===== config.mk =====
export PLATFORM = ihp-sg13g2
export DESIGN_NAME = uart_recv
export DESIGN_NICKNAME = d
export VERILOG_FILES = /design/src/rtl/uart_pkg.sv /design/src/rtl/uart_sync2.sv /design/src/rtl/uart_recv.sv
export SDC_FILE = /design/constraint.sdc
export NUM_CORES = 1
export LEC_CHECK = 0
export BUFFER_PORTS_ARGS = -buffer_cell sg13g2_buf_4
export CAP_MARGIN = 20
export CORE_MARGIN = 22
export CORE_UTILIZATION = 54
export DETAILED_ROUTE_END_ITERATION = 6
export HOLD_SLACK_MARGIN = 0.06
export PLACE_DENSITY_LB_ADDON = 0.3
export SLEW_MARGIN = 0
export SYNTH_ARGS = -nofsm -noshare
export SYNTH_HDL_FRONTEND = slang
export SYNTH_SLANG_ARGS = --single-unit

===== constraint.sdc =====
create_clock -name clk -period 1.28 [get_ports clk]
set_input_delay 0.064 -clock clk [delete_from_list [all_inputs] [get_ports clk]]
set_output_delay 0.064 -clock clk [all_outputs]
set_load 0.005 [all_outputs]

===== src/rtl/uart_pkg.sv =====
// uart_pkg: state encoding and frame constants shared by the UART receiver and transmitter
package uart_pkg;
    localparam int CLKS_PER_BIT_DEFAULT = 5208;
    localparam int DATA_BITS = 8;
    localparam logic STOP_LEVEL = 1'b1;
    typedef enum logic [2:0] {IDLE, START, DATA, STOP, WAIT_IDLE} state_e;
endpackage


===== src/rtl/uart_sync2.sv =====
// uart_sync2: two-flop synchronizer for an asynchronous input, resetting to RST_VAL
module uart_sync2 #(
    parameter logic RST_VAL = 1'b1
) (
    input  logic clk,
    input  logic rst,
    input  logic d,
    output logic q
);
    logic s1_q, s2_q;
    always_ff @(posedge clk) begin
        if (rst) begin
            s1_q <= RST_VAL;
            s2_q <= RST_VAL;
        end else begin
            s1_q <= d;
            s2_q <= s1_q;
        end
    end
    assign q = s2_q;
endmodule


===== src/rtl/uart_recv.sv =====
// uart_recv: 8N1 UART receiver sampling each bit at its centre, with frame-error and break handling
module uart_recv
    import uart_pkg::*;
#(
    parameter int CLKS_PER_BIT = CLKS_PER_BIT_DEFAULT,
    parameter int HALF_BIT = CLKS_PER_BIT / 2
) (
    input  logic       clk,
    input  logic       rst,
    input  logic       rx,
    output logic [7:0] data,
    output logic       valid,
    output logic       frame_err,
    output logic       busy
);
    localparam logic [15:0] HALF_END = 16'(HALF_BIT - 1);
    localparam logic [15:0] BIT_END = 16'(CLKS_PER_BIT - 1);
    localparam logic [2:0] LAST_IDX = 3'(DATA_BITS - 1);

    logic rx_s;
    state_e state_q, state_d;
    logic [15:0] timer_q, timer_d;
    logic [2:0] idx_q, idx_d;
    logic [7:0] shift_q, shift_d, data_q, data_d;
    logic valid_q, valid_d, ferr_q, ferr_d;

    uart_sync2 #(.RST_VAL(1'b1)) u_sync (.clk(clk), .rst(rst), .d(rx), .q(rx_s));

    always_comb begin
        state_d = state_q;
        timer_d = timer_q + 16'd1;
        idx_d = idx_q;
        shift_d = shift_q;
        data_d = data_q;
        valid_d = 1'b0;
        ferr_d = 1'b0;
        case (state_q)
            IDLE: begin
                timer_d = '0;
                if (!rx_s) state_d = START;
            end
            START: if (timer_q == HALF_END) begin
                timer_d = '0;
                idx_d = '0;
                state_d = rx_s ? IDLE : DATA;
            end
            DATA: if (timer_q == BIT_END) begin
                timer_d = '0;
                shift_d[idx_q] = rx_s;
                idx_d = idx_q + 3'd1;
                if (idx_q == LAST_IDX) state_d = STOP;
            end
            STOP: if (timer_q == BIT_END) begin
                timer_d = '0;
                if (rx_s == STOP_LEVEL) begin
                    data_d = shift_q;
                    valid_d = 1'b1;
                    state_d = IDLE;
                end else begin
                    ferr_d = 1'b1;
                    state_d = WAIT_IDLE;
                end
            end
            // a held-low line reports one frame error, then waits for idle
            WAIT_IDLE: begin
                timer_d = '0;
                if (rx_s) state_d = IDLE;
            end
            default: state_d = IDLE;
        endcase
    end

    always_ff @(posedge clk) begin
        if (rst) begin
            state_q <= IDLE;
            timer_q <= '0;
            idx_q <= '0;
            shift_q <= '0;
            data_q <= '0;
            valid_q <= 1'b0;
            ferr_q <= 1'b0;
        end else begin
            state_q <= state_d;
            timer_q <= timer_d;
            idx_q <= idx_d;
            shift_q <= shift_d;
            data_q <= data_d;
            valid_q <= valid_d;
            ferr_q <= ferr_d;
        end
    end

    assign data = data_q;
    assign valid = valid_q;
    assign frame_err = ferr_q;
    assign busy = state_q != IDLE;
endmodule


* Yosys cells after proc, flatten, opt, wreduce, memory -nomap -nowiden
Index checks and enable logic that the tools add are counted.
** Cells by class
- Add/sub/neg operators :: 2
- Multiply operators :: 0
- Div/mod/pow operators :: 0
- Magnitude comparators :: 2
- Eq/ne operators :: 13
- Shifts and indexed selects :: 0
- Multiplexer cells :: 20
- Bitwise operators :: 2
- Reductions and logical operators :: 11
** Operators by type and width (number)
- case mux 16 bit (3 select lines) :: 1
- two-way mux 16 bit :: 2
- two-way mux 3 bit :: 9
- adder 16 x 1 -> 16 bit (second input constant) :: 1
- equality test 16 x 12 -> 1 bit (second input constant) :: 1
- equality test 16 x 13 -> 1 bit (second input constant) :: 1
- case mux 3 bit (5 select lines) :: 1
- != test 2 bit (second input constant) :: 5
- bitwise mux 8 bit :: 1
- equality test 3 x 2 -> 1 bit (second input constant) :: 2
- equality test 3 bit (second input constant) :: 2
- case mux 3 bit (2 select lines) :: 1
- AND reduction 3 bit :: 2
- AND reduction 6 bit :: 1
- < comparator 3 x 4 -> 1 bit (second input constant) :: 1
- OR reduction 2 bit :: 2
- adder 3 x 1 -> 3 bit (second input constant) :: 1
- demux 1 bit (select 3 bit) :: 1
- equality test 3 x 1 -> 1 bit (second input constant) :: 1
- greater-or-equal comparator 3 x 1 -> 1 bit (second input constant) :: 1
- zero test 3 bit :: 1
- two-way mux 1 bit :: 3
- nonzero test 3 bit :: 1
- OR reduction 3 bit :: 1
- 6 further kinds :: 7
** Storage, ports and cells
- Register bits :: 42
- Latch bits :: 0
- Bits in writable memories :: 0
- Bits in read-only memories :: 0
- Bits of input ports :: 3
- Memories :: 0

* Longest topological paths before layout
Gate-level depths: netlist (run 1).
- Depth in word-level cells :: 5
- Depth in mapped cells :: 8

* Cells and area by module
Synthesis (run 1) repeated with hierarchy kept, for this count alone.
** Unflattened totals
- Cells, all modules :: 225
- Area total of the unflattened synthesis :: 3940.9 µm²
** Modules (own cells, without submodules)
- uart_recv :: instances 1, cells each 220, area each 3817.5 µm², seq. area each 1959.6 µm²
- uart_sync2 :: instances 1, cells each 5, area each 123.4 µm², seq. area each 98.0 µm²

* Worst setup path before layout (run 1)
Ideal clock, no wire load.
- Path kind :: flip-flop to flip-flop
- Start point :: register timer_q[2]
- End point :: register idx_q[1]
- Library setup time :: 126 ps
- Arrival time :: 1109 ps
- Required time :: 1154 ps
- Path slack :: 45 ps
- Cell stages (with the launch flop) :: 8
- Path buffers :: 2
- Path through :: dfrbpq_1 and4_1 buf_4 and3_1 buf_8 nand4_1 xor2_1 nor3_2
** Between the ends
- Word-level cells in the longest chain between the ends :: 3
- Elaborated cells between the ends (all ways) :: 5
- Classes of those cells :: 4 x eq/ne; 1 x reduce/logical
** RTL lines
- start: declaration :: line uart_recv.sv:22 : logic [15:0] timer_q, timer_d;
- start signal: assignment :: line uart_recv.sv:84 : timer_q <= timer_d;
- equality test 16 x 13 -> 1 bit or equality test 16 x 12 -> 1 bit (tied branches) :: line uart_recv.sv:47, uart_recv.sv:42
- != test 2 bit (no line)
- AND reduction 3 bit (no line) (*)
- end signal: assignment :: line uart_recv.sv:85 : idx_q <= idx_d;
- end: declaration :: line uart_recv.sv:23 : logic [2:0] idx_q, idx_d;
Every way passes the cells marked *; elsewhere a longest branch is shown, timed or not.
A chain may end at the register's enable or synchronous reset.

* Worst setup path in the final report (run 1)
- Start point :: register timer_q[8]
- End point :: register shift_q[4]
** Between the ends
- Word-level cells in the longest chain between the ends :: 2
** RTL lines
- equality test 16 x 13 -> 1 bit :: line uart_recv.sv:47 : DATA: if (timer_q == BIT_END) begin
- AND reduction 2 bit (no line)
- end signal: assignment :: line uart_recv.sv:86 : shift_q <= shift_d;
- end: declaration :: line uart_recv.sv:24 : logic [7:0] shift_q, shift_d, data_q, data_d;
Every way passes these cells.

==> flow_results.org, run 1 <==
** Status
- Outcome :: finished with violations
- Violated checks :: setup timing

** Power and ir drop
- Combinational share of power :: a little under an eighth
- Across the VDD grid, the largest voltage drop is 0.00394 V.
- Clock power frac :: a little over a fifth
- The analysis attributes to cell leakage a power of 156 nW.
- Cell internal power was estimated by the tool at 2.21 mW.
- Net switching is a little under a fifth of the power.
- Register share of total power :: between 60% and 70%
- Net switching power figure :: between 0.5 and 0.6 mW
- Pwr/cell area :: roughly 540 mW/mm²

** Yosys
- Mean cell area of the mapped netlist :: about 17 µm²
- Counting flops and latches in the post-synthesis netlist gives 42.
- In this run the biggest area consumer among cell types represents 51.2% of the synthesized area.
- The synthesized netlist occupies a cell area of 0.00402 mm².
- Synth Flop Type :: sg13g2_dfrbpq_1
- For this run, the number of Yosys warnings is 1.
- Proportion of synthesized chip area in sequential cells :: between 50 and 60%
- In this run, distinct cell masters in the synthesized netlist total 31.
- Synthesis handed over a netlist of about 230 instances.
- Top cells by instance count after synthesis :: 42 x sg13g2_dfrbpq_1, 22 x sg13g2_nor2_1, 15 x sg13g2_and2_1
- Yosys attributes the largest share of cell area to sg13g2_dfrbpq_1 51%, sg13g2_mux2_1 4.5%, sg13g2_nor2_1 4.0%.
- Of all cell types, the one taking the most synthesized area is sg13g2_dfrbpq_1.
- Most numerous cell in the Yosys netlist :: sg13g2_dfrbpq_1

** Detailed routing
- For this block, the routed nets add up to 6900 µm of wire.
- The routed layout has roughly 1,900 vias.
- DRT Metal2 WL :: 3560 µm
- Length of the first detailed-routing pass in iterations :: 4
- DRT antenna net count :: 0
- Dividing the detail-routed via count by the number of cells gives 5.57.
- The detailed router finished its first iteration with 92 violations.
- Metal3 Routed Length :: 3000 µm
- Average detailed-routed wire length per instance :: 20.2 µm
- In the detailed route, the total length drawn on Metal4 is approximately 330 µm.
- In the routed design, unresolved DRC markers number 0.

** Clocking
- The cell sitting at the root of the clock tree is a sg13g2_buf_4.
- TritonCTS built the clock tree.
- CTS built an H-tree with a depth of 3.
- Number of buffers created by CTS :: 9
- Clock-pin slew was measured on the worst setup and hold paths at 40 ps.
- Clock tree synthesis found a total of 42 sinks.
- Buffers from clock root to sink, at most :: 2
- For the worst-skew pair, the clock arrives at the later sink with an insertion delay of 230 ps.

** Die
- Die width :: 130 µm
- TAP cells :: 0
- The die covers between 0.015 and 0.02 mm².
- Initial core utilization :: a little under three fifths
- Top Ports :: 14
- Chip Height :: 130 µm
- The initialized floorplan defines 22 standard-cell rows.
- Area inside the core boundary :: just over 0.007 mm²

** STA
- Worst clock skew :: 4.05 ps
- The hold violation count in the final report came to 0.
- Across all hold checks on the routed design, the worst slack comes to ~80 ps.
- For the final routed database, the setup TNS stands at -1.54 ps.
- Actual transition at the worst max-transition pin :: 281 ps
- The count of pins over their slew limit was 0.
- Post-route clock period utilization :: 100%
- After layout, the worst setup slack is -1.54 ps.
- After layout, the minimum clock period comes to 1280 ps.
- Count of endpoints failing setup in the final report :: 1
- Unrepaired setup endpoints after global routing :: true
- Top achievable clock speed :: between 700 and 800 MHz
- The max-fanout violation count came to 0.
- Relative slew margins :: 88.8%

** Global routing
- The number of antenna violations at the first check in global routing was 0.
- Maximum number of pins on one net before global-route repair :: 9
- For this run, the total global-route usage over all layers was measured as 5.65%.
- Overflow after GRT :: 0
- Number of global-route vias before repair :: 1,829
- The first global-routing pass estimated 10,900 µm of wire.

** Setup path
- In this run the worst path has a maximum fanout of 3.
- Cell with the biggest individual delay on the critical path :: sg13g2_dfrbpq_1
- Type of the setup path with the least slack :: flop to flop
- Buffers & Inverters on Critical Path :: 3
- Cell-by-cell trace of the critical path :: nor4_2 -> buf_1 -> nand3_1 -> buf_4 -> nor4_2 -> buf_1 -> nand3_1 -> a21oi_1
- Reg-to-Reg End :: shift_q[4]
- Startpoint of the lowest-slack register-to-register path :: timer_q[8]
- In this design, the largest share of critical-path delay is due to simple AND/OR/NAND/NOR gates.
- CP endpoint kind :: flop
- Critical Path AT :: 1390 ps
- For this run, the slowest stage of the critical path takes 200 ps.
- Req. time, crit path :: roughly 1400 ps
- Reg2reg path depth :: 8
- The worst register-to-register path has a setup slack of -2 ps.
- Critical path launch point type :: flop

** Final layout
- Layout area overhead :: 25.7%
- The number of antenna diodes in the final layout is 0.
- The post-route netlist has 14.9% of its cells at a drive strength greater than 1.
- Net count, final :: around 340
- Final Instance Count excl. Fillers :: 342

** Worst hold path
- The min-delay analysis places its worst path in the category primary input to flop.
- Start point of the worst hold path :: rst
- Worst min-delay path endpoint :: state_q[0]
- Counting instances, the worst hold path has a depth of 3.

** Placed design
- IO buf count :: 13
- Post-placement cell count :: 307
- The congestion estimate from routability-driven global placement came to 0.488.
- HPWL after detailed placement :: 5010 µm

** Job
- Maximum Capacitance Violations :: 0
-- repair_timing --
item | CTS | global route
hold buffers | 1 | 0
pin swaps | 5 | 14
endpoints found under the hold margin | 1 | 0
endpoints found under the setup margin | 10 | 30
setup buffers | 5 | 14
resized for setup | 2 | 19
-- flip-flops by register name, indices dropped and copies added (netlist names), 3 cells and up --
register,flops
data,8
idx_q,3
shift_q,8
state_q,3
timer_q,16
-- worst min-delay path: stages --
cell           delay [ps]
sg13g2_buf_4           70
sg13g2_nor3_1          30
sg13g2_mux2_1         110
-- worst max path at each step --
stage | startpoint | end | cells past startpoint
2_1_floorplan | timer_q[2] | idx_q[1] | 7
4_1_cts | timer_q[2] | timer_q[12] | 7
6_report | timer_q[8] | shift_q[4] | 8
3_5_place_dp | timer_q[14] | idx_q[2] | 6
5_1_grt | timer_q[6] | idx_q[2] | 6
3_3_place_gp | timer_q[14] | idx_q[2] | 6
-- through the flow --
step                utilization (%)  setup WS [ps]  power [mW]  instance area (µm²)
detailed placement             64.8          -46.2        2.17                 4630
floorplan                         -           44.8        2.07                 4320
global placement               64.8          -25.6        2.17                 4630
CTS                            68.2          0.288        2.75                 4870
finish                         70.7          -1.54        2.73                 5050
global route                   70.7          -57.2        2.84                 5050
-- kinds of logic after synthesis --
kind of cell,Yosys count,synth area share [%]
AO/OA/AOI/OAI,26,6.23
XOR/XNOR,17,6.14
buffers and inverters,22,4.20
flip-flops,42,51.2
multiplexers,10,4.51
other,1,0.181
AND/OR/NAND/NOR,114,27.5
-- routing by layer --
layer	track usage (%)	up-vias	part of all wire, %
Metal5	0	-	0
Metal4	0	0	4.8
Metal3	8.92	66	44
Metal2	14.4	828	52
Metal1	-	1012	-
-- power groups by stage --
stage / Clock (mW) / Sequential [mW] / Combinational (mW)
floorplan: 0 / 1.86 / 0.218
global route: 0.646 / 1.85 / 0.351
CTS: 0.595 / 1.84 / 0.314
finish: 0.572 / 1.84 / 0.318
global placement: 0 / 1.86 / 0.304
detailed placement: 0 / 1.87 / 0.309
-- layout by cell type (no fill, tap or decap), types with 2 or more instances in the layout --
cell type,instances
sg13g2_a21oi_1,10
sg13g2_a221oi_1,2
sg13g2_and2_1,14
sg13g2_and4_1,4
sg13g2_buf_1,40
sg13g2_buf_2,7
sg13g2_buf_4,24
sg13g2_dfrbpq_1,37
sg13g2_dfrbpq_2,5
sg13g2_inv_1,18
sg13g2_mux2_1,10
sg13g2_nand2_1,14
sg13g2_nand2b_1,4
sg13g2_nand2b_2,2
sg13g2_nand3_1,9
sg13g2_nand4_1,12
sg13g2_nor2_1,21
sg13g2_nor2b_1,2
sg13g2_nor3_1,8
sg13g2_nor3_2,2
sg13g2_nor4_2,7
sg13g2_o21ai_1,13
sg13g2_or2_1,6
sg13g2_or3_1,2
sg13g2_or4_1,2
sg13g2_tiehi,42
sg13g2_xnor2_1,10
sg13g2_xor2_1,7
-- layout make-up --
| class | count | area (µm²) |
|---|---|---|
| multi-input combinational | 167 | 1840 |
| fill | 334 | 2090 |
| timing repair buffer | 64 | 611 |
| clock buffer | 9 | 131 |
| clock inverter | 6 | 32.7 |
| inverter | 12 | 65.3 |
| sequential | 42 | 2070 |
| tie | 42 | 305 |
Power figures use the tool's default switching activity.
==> run 2: changes to the inputs <==
Settings changed: CORE_MARGIN 22 to 20, SKIP_CTS_REPAIR_TIMING set to 1.
==> flow_results.org, run 2 (synthesis results as in run 1) <==
** Status
- Outcome :: finished with violations
- Violated checks :: setup timing

** Global routing
- Number of antenna violations at the first check in global routing :: 0 (unchanged)
- Maximum number of pins on one net before global-route repair :: 9 (unchanged)
- The global router's overall resource usage came to 5.93% (+0.27 points).
- Number of global-route vias before repair :: 1,819 (-0.55%)
- Overflow after GRT :: 0 (unchanged)
- Wire length of the first global-routing pass :: 10,400 µm (-4.2%)

** Detailed routing
- The number of DRC violations after detailed routing was 0 (unchanged).
- The average routed wire per standard cell came to 19.9 µm (-1.1%).
- DRT Metal2 WL :: 3550 µm (-0.28%)
- The number of iterations in the first detailed-routing pass is 4 (unchanged).
- Metal3 Routed Length :: 3050 µm (+1.6%)
- Metal4 wire length :: 242 µm (-27%)
- DRT antenna net count :: 0 (unchanged)
- DRT Wirelength :: 6840 µm (-0.77%)
- Top layer in use :: Metal4
- Post-detailed-route via-to-cell ratio :: 5.47 (-1.8%)
- Via count :: 1,877 (-1.5%)
- The number of design-rule violations left by the first detailed-router iteration is 75 (-18%).

** Clocking
- CTS root buf :: sg13g2_buf_4
- TritonCTS clock tree :: done
- Skew-Pair Late Insertion Delay :: 230 ps (about the same)
- The post-CTS clock slew at the launch and capture registers of the worst setup and hold paths was 50 ps (about the same).
- The number of buffers added by the clock tree synthesis step came to 9 (unchanged).
- The maximum count of clock buffers along a single path came to 2 (unchanged).
- The total number of H-tree levels is 3 (unchanged).
- Clock sink count :: 42 (unchanged)

** Die
- The cell row count came to 22 (unchanged).
- Initial core utilization :: 56.2% (unchanged)
- The vertical extent of the die came to 126 µm (-3.1%).
- The total number of tap cells came to 0 (unchanged).
- Area enclosed by the die boundary :: 0.0159 mm² (-6.0%)
- The core region area came to 0.00715 mm² (unchanged).
- The boundary pin count is 14 (unchanged).
- Die width :: 126 µm (-3.1%)

** Placed design
- The number of I/O port buffers came to 13 (unchanged).
- The placer congestion estimate came to 0.482 (-1.1%).
- HPWL after detailed placement :: 5140 µm (+2.5%)

** Setup path
- The required time reported for the critical path endpoint came to 1380 ps (about the same).
- Reg2reg setup slack :: -60 ps (-60 ps)
- The endpoint identified for the worst register-to-register timing path is shift_q[6].
- The worst setup path is launched from a flop.
- The arrival time of the worst setup path came to 1450 ps (+60 ps).
- Reg2reg path depth :: 6 (-2)
- The biggest fanout along the worst timing path was 4 (+1).
- Type of the setup path with the least slack :: flop to flop
- CP endpoint kind :: flop
- The worst register-to-register path begins at timer_q[9].

** STA
- The relative slew slack was 90.5% (+1.7 points).
- Top achievable clock speed :: 745 MHz (-4.5%)
- The share of the clock period used by the worst path after layout is 105% (+4.7 points).
- Setup repair after global routing could not meet its margin everywhere.
- The worst setup slack after layout came to -61.9 ps (-60.4 ps).
- Count of endpoints failing setup in the final report :: 9 (+8)
- Worst clock skew :: 4.30 ps (+0.257 ps)
- Actual transition at the worst max-transition pin :: 239 ps (-42.3 ps)
- The max-fanout violation count is 0 (unchanged).
- Hold Violations, Final :: 0 (unchanged)
- Slew Viols, Final :: 0 (unchanged)
- The clock period minus worst slack is 1340 ps (+60.4 ps).

** Final layout
- Relative to the synthesized area, the layout overhead comes to 25.9%.
- Fraction of layout cells with a size suffix above 1 :: 14.9% (-0.043 points)
- The number of fillers in the final layout was 354 (+6.0%).
- The number of flip-flops in the largest register came to 16 (unchanged).
- The register with the most flip-flops in the final layout is timer_q.
- End-of-flow core utilization :: 70.8% (+0.10 points)
- Highest-count cells in the layout ignoring fill and taps :: 42 x sg13g2_tiehi, 41 x sg13g2_buf_1, 38 x sg13g2_dfrbpq_1
- The library cell used most frequently in the layout, excluding fill and tap cells, is sg13g2_tiehi.
- The number of nets at the end of the flow came to 342 (+0.29%).
- The number of antenna cells inserted came to 0 (unchanged).

** Power and ir drop
- Pwr/cell area :: 543 mW/mm² (+0.25%)
- Final Power :: 2.75 mW (+0.39%)
- The largest voltage drop on the vdd net came to 0.00460 V (+17%).
- Leakage Power :: 152 nW (-2.6%)

** Worst hold path
- The path class of the tightest hold or removal check is primary input to flop.
- The count of cells along the worst hold path is 3 (unchanged).
- Start point of the worst hold path :: rst
- Worst min-delay path endpoint :: state_q[0]

** Job
- Maximum Capacitance Violations :: 0 (unchanged)
## run 2: cell types whose count changed in the layout (fill, tap and decap cells not counted), sizes merged
| cell | change |
|---|---|
| buf | +1 |
## run 2: worst max-delay path, stage by stage, from the launching register on
cell             delay (ps)
sg13g2_dfrbpq_2         190
sg13g2_nand3b_1         170
sg13g2_buf_2            130
sg13g2_or4_1            260
sg13g2_nor4_2           230
sg13g2_nand4_1          140
sg13g2_a21oi_1          100
## run 2: report_power, final
| part | switching, mW | internal (mW) | total, mW |
|---|---|---|---|
| sequential | 0.0240 | 1.82 | 1.84 |
| clock | 0.305 | 0.272 | 0.577 |
| combinational | 0.192 | 0.134 | 0.326 |
| total | 0.521 | 2.22 | 2.75 |
## run 2: metrics by stage
step / instances / TNS (ps) / cell area, µm² / worst slack, ps / hold slack (ps)
after CTS: 326 / -150 / 4820 / -42.3 / 3.20
after global placement: 311 / -6.07 / 4660 / -3.55 / 244
after floorplan: 273 / 0 / 4320 / 44.8 / 169
final: 343 / -279 / 5060 / -61.9 / 84.1
after detailed placement: 311 / -52.8 / 4660 / -25.8 / 249
after global routing: 343 / -1330 / 5060 / -142 / 62.3
## run 2: final cells by class
type                       count  area (µm²)  area share, %
clock buffer                   9         131           2.58
clock inverter                 6        32.7          0.646
inverter                      12        65.3           1.29
multi-input combinational    167        1850           36.5
sequential                    42        2060           40.8
tie                           42         305           6.03
timing repair buffer          65         613           12.1
## run 2: per-layer routing
| layer | vias up | track usage, % |
|---|---|---|
| Metal1 | 1012 | - |
| Metal2 | 816 | 14.6 |
| Metal3 | 49 | 9.74 |
| Metal4 | 0 | 0 |
| Metal5 | - | 0 |
## run 2: worst max-delay path by stage
stage | start | end
finish | timer_q[9] | shift_q[6]
global route | timer_q[9] | shift_q[6]
CTS | timer_q[8] | shift_q[6]
detailed placement | timer_q[8] | shift_q[6]
global placement | timer_q[14] | idx_q[2]
floorplan | timer_q[2] | idx_q[1]
==> run 3: changes to the inputs <==
Settings changed: SETUP_SLACK_MARGIN set to 0.2.
==> flow_results.org, run 3 (synthesis results as in run 1) <==
** Detailed routing
- The number of iterations in the first detailed-routing pass was 4 (unchanged).
- Drc violations :: 0 (unchanged)
- DRT Wirelength :: 7130 µm (+4.1%)
- The total via count in the routed design came to 1,941 (+3.4%).
- Average detailed-routed wire length per instance :: 20.5 µm (+2.9%)
- Post-detailed-route via-to-cell ratio :: 5.59 (+2.2%)
- Iteration-0 DRC count of the detailed router :: 95 (+27%)
- DRT antenna net count :: 0 (unchanged)

** Clocking
- Reg clk slew, reported paths :: 50 ps (about the same)
- TritonCTS clock tree :: done
- CTS root buf :: sg13g2_buf_4
- H-tree levels :: 3 (unchanged)
- Number of buffers created by CTS :: 9 (unchanged)
- The later-pin clock latency in the skew report is 240 ps (about the same).
- The maximum count of clock buffers along a single path is 2 (unchanged).
- The number of sinks on the clock net came to 42 (unchanged).

** Status
- Violated checks :: setup timing
- Outcome :: finished with violations

** Power and ir drop
- Leakage Power :: 151 nW (-0.51%)
- Pwr/cell area :: 542 mW/mm² (about the same)
- Final Power :: 2.80 mW (+1.9%)
- Peak supply drop :: 0.00605 V (+32%)

** Placed design
- The HPWL after detailed placement was 4970 µm (-3.2%).
- Post-place instance area :: 0.00464 mm² (-0.51%)
- The number of I/O port buffers was 13 (unchanged).
- The placer congestion estimate was 0.473 (-1.9%).
- Post-placement cell count :: 305 (-1.9%)

** Global routing
- Wire length of the first global-routing pass :: 11,100 µm (+6.6%)
- Maximum number of pins on one net before global-route repair :: 9 (unchanged)
- Number of antenna violations at the first check in global routing :: 0 (unchanged)
- Overflow after GRT :: 0 (unchanged)
- Total routing usage reported by global routing :: 6.31% (+0.38 points)
- Number of global-route vias before repair :: 1,900 (+4.5%)

** STA
- Hold Violations, Final :: 0 (unchanged)
- The clock period minus worst slack came to 1290 ps (-52.5 ps).
- Count of endpoints failing setup in the final report :: 1 (-8)
- Unrepaired setup endpoints after global routing :: true
- Relative slew margins :: 90.3% (-0.14 points)
- The worst setup slack after layout came to -9.45 ps (+52.5 ps).
- Hold slack final :: 70.9 ps (-13.2 ps)
- The count of pins over their slew limit was 0 (unchanged).
- The share of the clock period used by the worst path after layout is 101% (-4.1 points).
- Actual transition at the worst max-transition pin :: 242 ps (+3.51 ps)
- The final clock skew came to 11.3 ps (+6.97 ps).
- The max-fanout violation count is 0 (unchanged).
- Top achievable clock speed :: 776 MHz (+4.1%)

** Final layout
- The number of fillers in the final layout was 326 (-7.9%).
- The number of antenna cells inserted came to 0 (unchanged).
- Most common cell after layout, fill and taps aside :: sg13g2_tiehi
- Fraction of layout cells with a size suffix above 1 :: 21.0% (+6.2 points)
- Max reg flops :: 16 (unchanged)
- Layout area overhead :: 28.4%
- Net count, final :: 345 (+0.88%)
- Leaving out fill and tap cells, the most frequent cells in the layout are 42 x sg13g2_tiehi, 40 x sg13g2_buf_1, 33 x sg13g2_dfrbpq_1.
- Final Instance Count excl. Fillers :: 347 (+1.2%)
- The final core utilization was 72.2% (+1.4 points).
- Largest register by flop count :: timer_q
- Final instance area :: 0.00516 mm² (+2.0%)

** Die
- The width of the die came to 126 µm (unchanged).
- # rows :: 22 (unchanged)
- Chip Height :: 126 µm (unchanged)
- Area inside the core boundary :: 0.00715 mm² (unchanged)
- Area enclosed by the die boundary :: 0.0159 mm² (unchanged)
- The initial core utilization is 56.2% (unchanged).
- The boundary pin count was 14 (unchanged).
- The total number of tap cells was 0 (unchanged).

** Setup path
- Following the worst setup path forward leads to its endpoint at shift_q[0].
- STA classifies the critical path endpoint as a flop.
- Critical path launch point type :: flop
- The worst setup path is of the flop to flop kind.
- The arrival time of the worst setup path is 1400 ps (-50 ps).
- The internal reg-to-reg setup slack was -9 ps (+50 ps).
- Origin of the worst setup path :: timer_q[9]
- Startpoint of the lowest-slack register-to-register path :: timer_q[9]
- Req. time, crit path :: 1390 ps (about the same)
- The biggest fanout along the worst timing path is 5 (+1).
- Reg2reg path depth :: 7 (+1)
- Reg-to-Reg End :: shift_q[0]

** Worst hold path
- In this run the most critical hold path is launched from rst.
- The tightest min-delay check is of the primary input to flop type.

** Job
- Maximum Capacitance Violations :: 0 (unchanged)
-- run 3: stage by stage --
stage | setup slack, ps | TNS (ps)
2_1_floorplan | 99.2 | 0
3_3_place_gp | 46.4 | 0
3_5_place_dp | -2.06 | -2.85
4_1_cts | -45.6 | -143
5_1_grt | -74.2 | -717
6_report | -9.45 | -9.45
-- run 3: cell type report --
class	instances	area [µm²]	area share, %
tie	42	305	5.91
inverter	12	65.3	1.27
timing repair buffer	68	644	12.5
clock buffer	10	138	2.67
multi-input combinational	167	1900	36.8
clock inverter	6	32.7	0.633
sequential	42	2070	40.2
-- run 3: worst min path at each step --
stage | endpoint | slack (ps) | depth (start not counted)
after floorplan | u_sync.s1_q | 170 | 1
after global placement | u_sync.s1_q | 240 | 2
after detailed placement | u_sync.s1_q | 250 | 2
after CTS | u_sync.s1_q | -8 | 2
after global routing | state_q[0] | 60 | 3
final | state_q[0] | 70 | 3
-- run 3: worst max-delay path, stage by stage (launching register included) --
cell and delay (ps):
sg13g2_dfrbpq_2 190, sg13g2_nand3b_1 160, sg13g2_nor4_2 220, sg13g2_buf_1 120, sg13g2_nand4_1 140, sg13g2_buf_2 150, sg13g2_o21ai_1 100, sg13g2_a21oi_1 80
-- run 3: metal layers --
metal	part of all wire (%)	wire length [µm]	track usage [%]	vias up
Metal4	3.5	250	0	0
Metal5	0	0	0	-
Metal1	-	-	-	1021
Metal3	44	3150	9.63	58
Metal2	52	3720	16.5	862
-- run 3: where the power goes --
part	switching, mW	total, mW	internal (mW)
clock network	0.318	0.599	0.281
logic	0.205	0.343	0.138
registers	0.0335	1.86	1.82
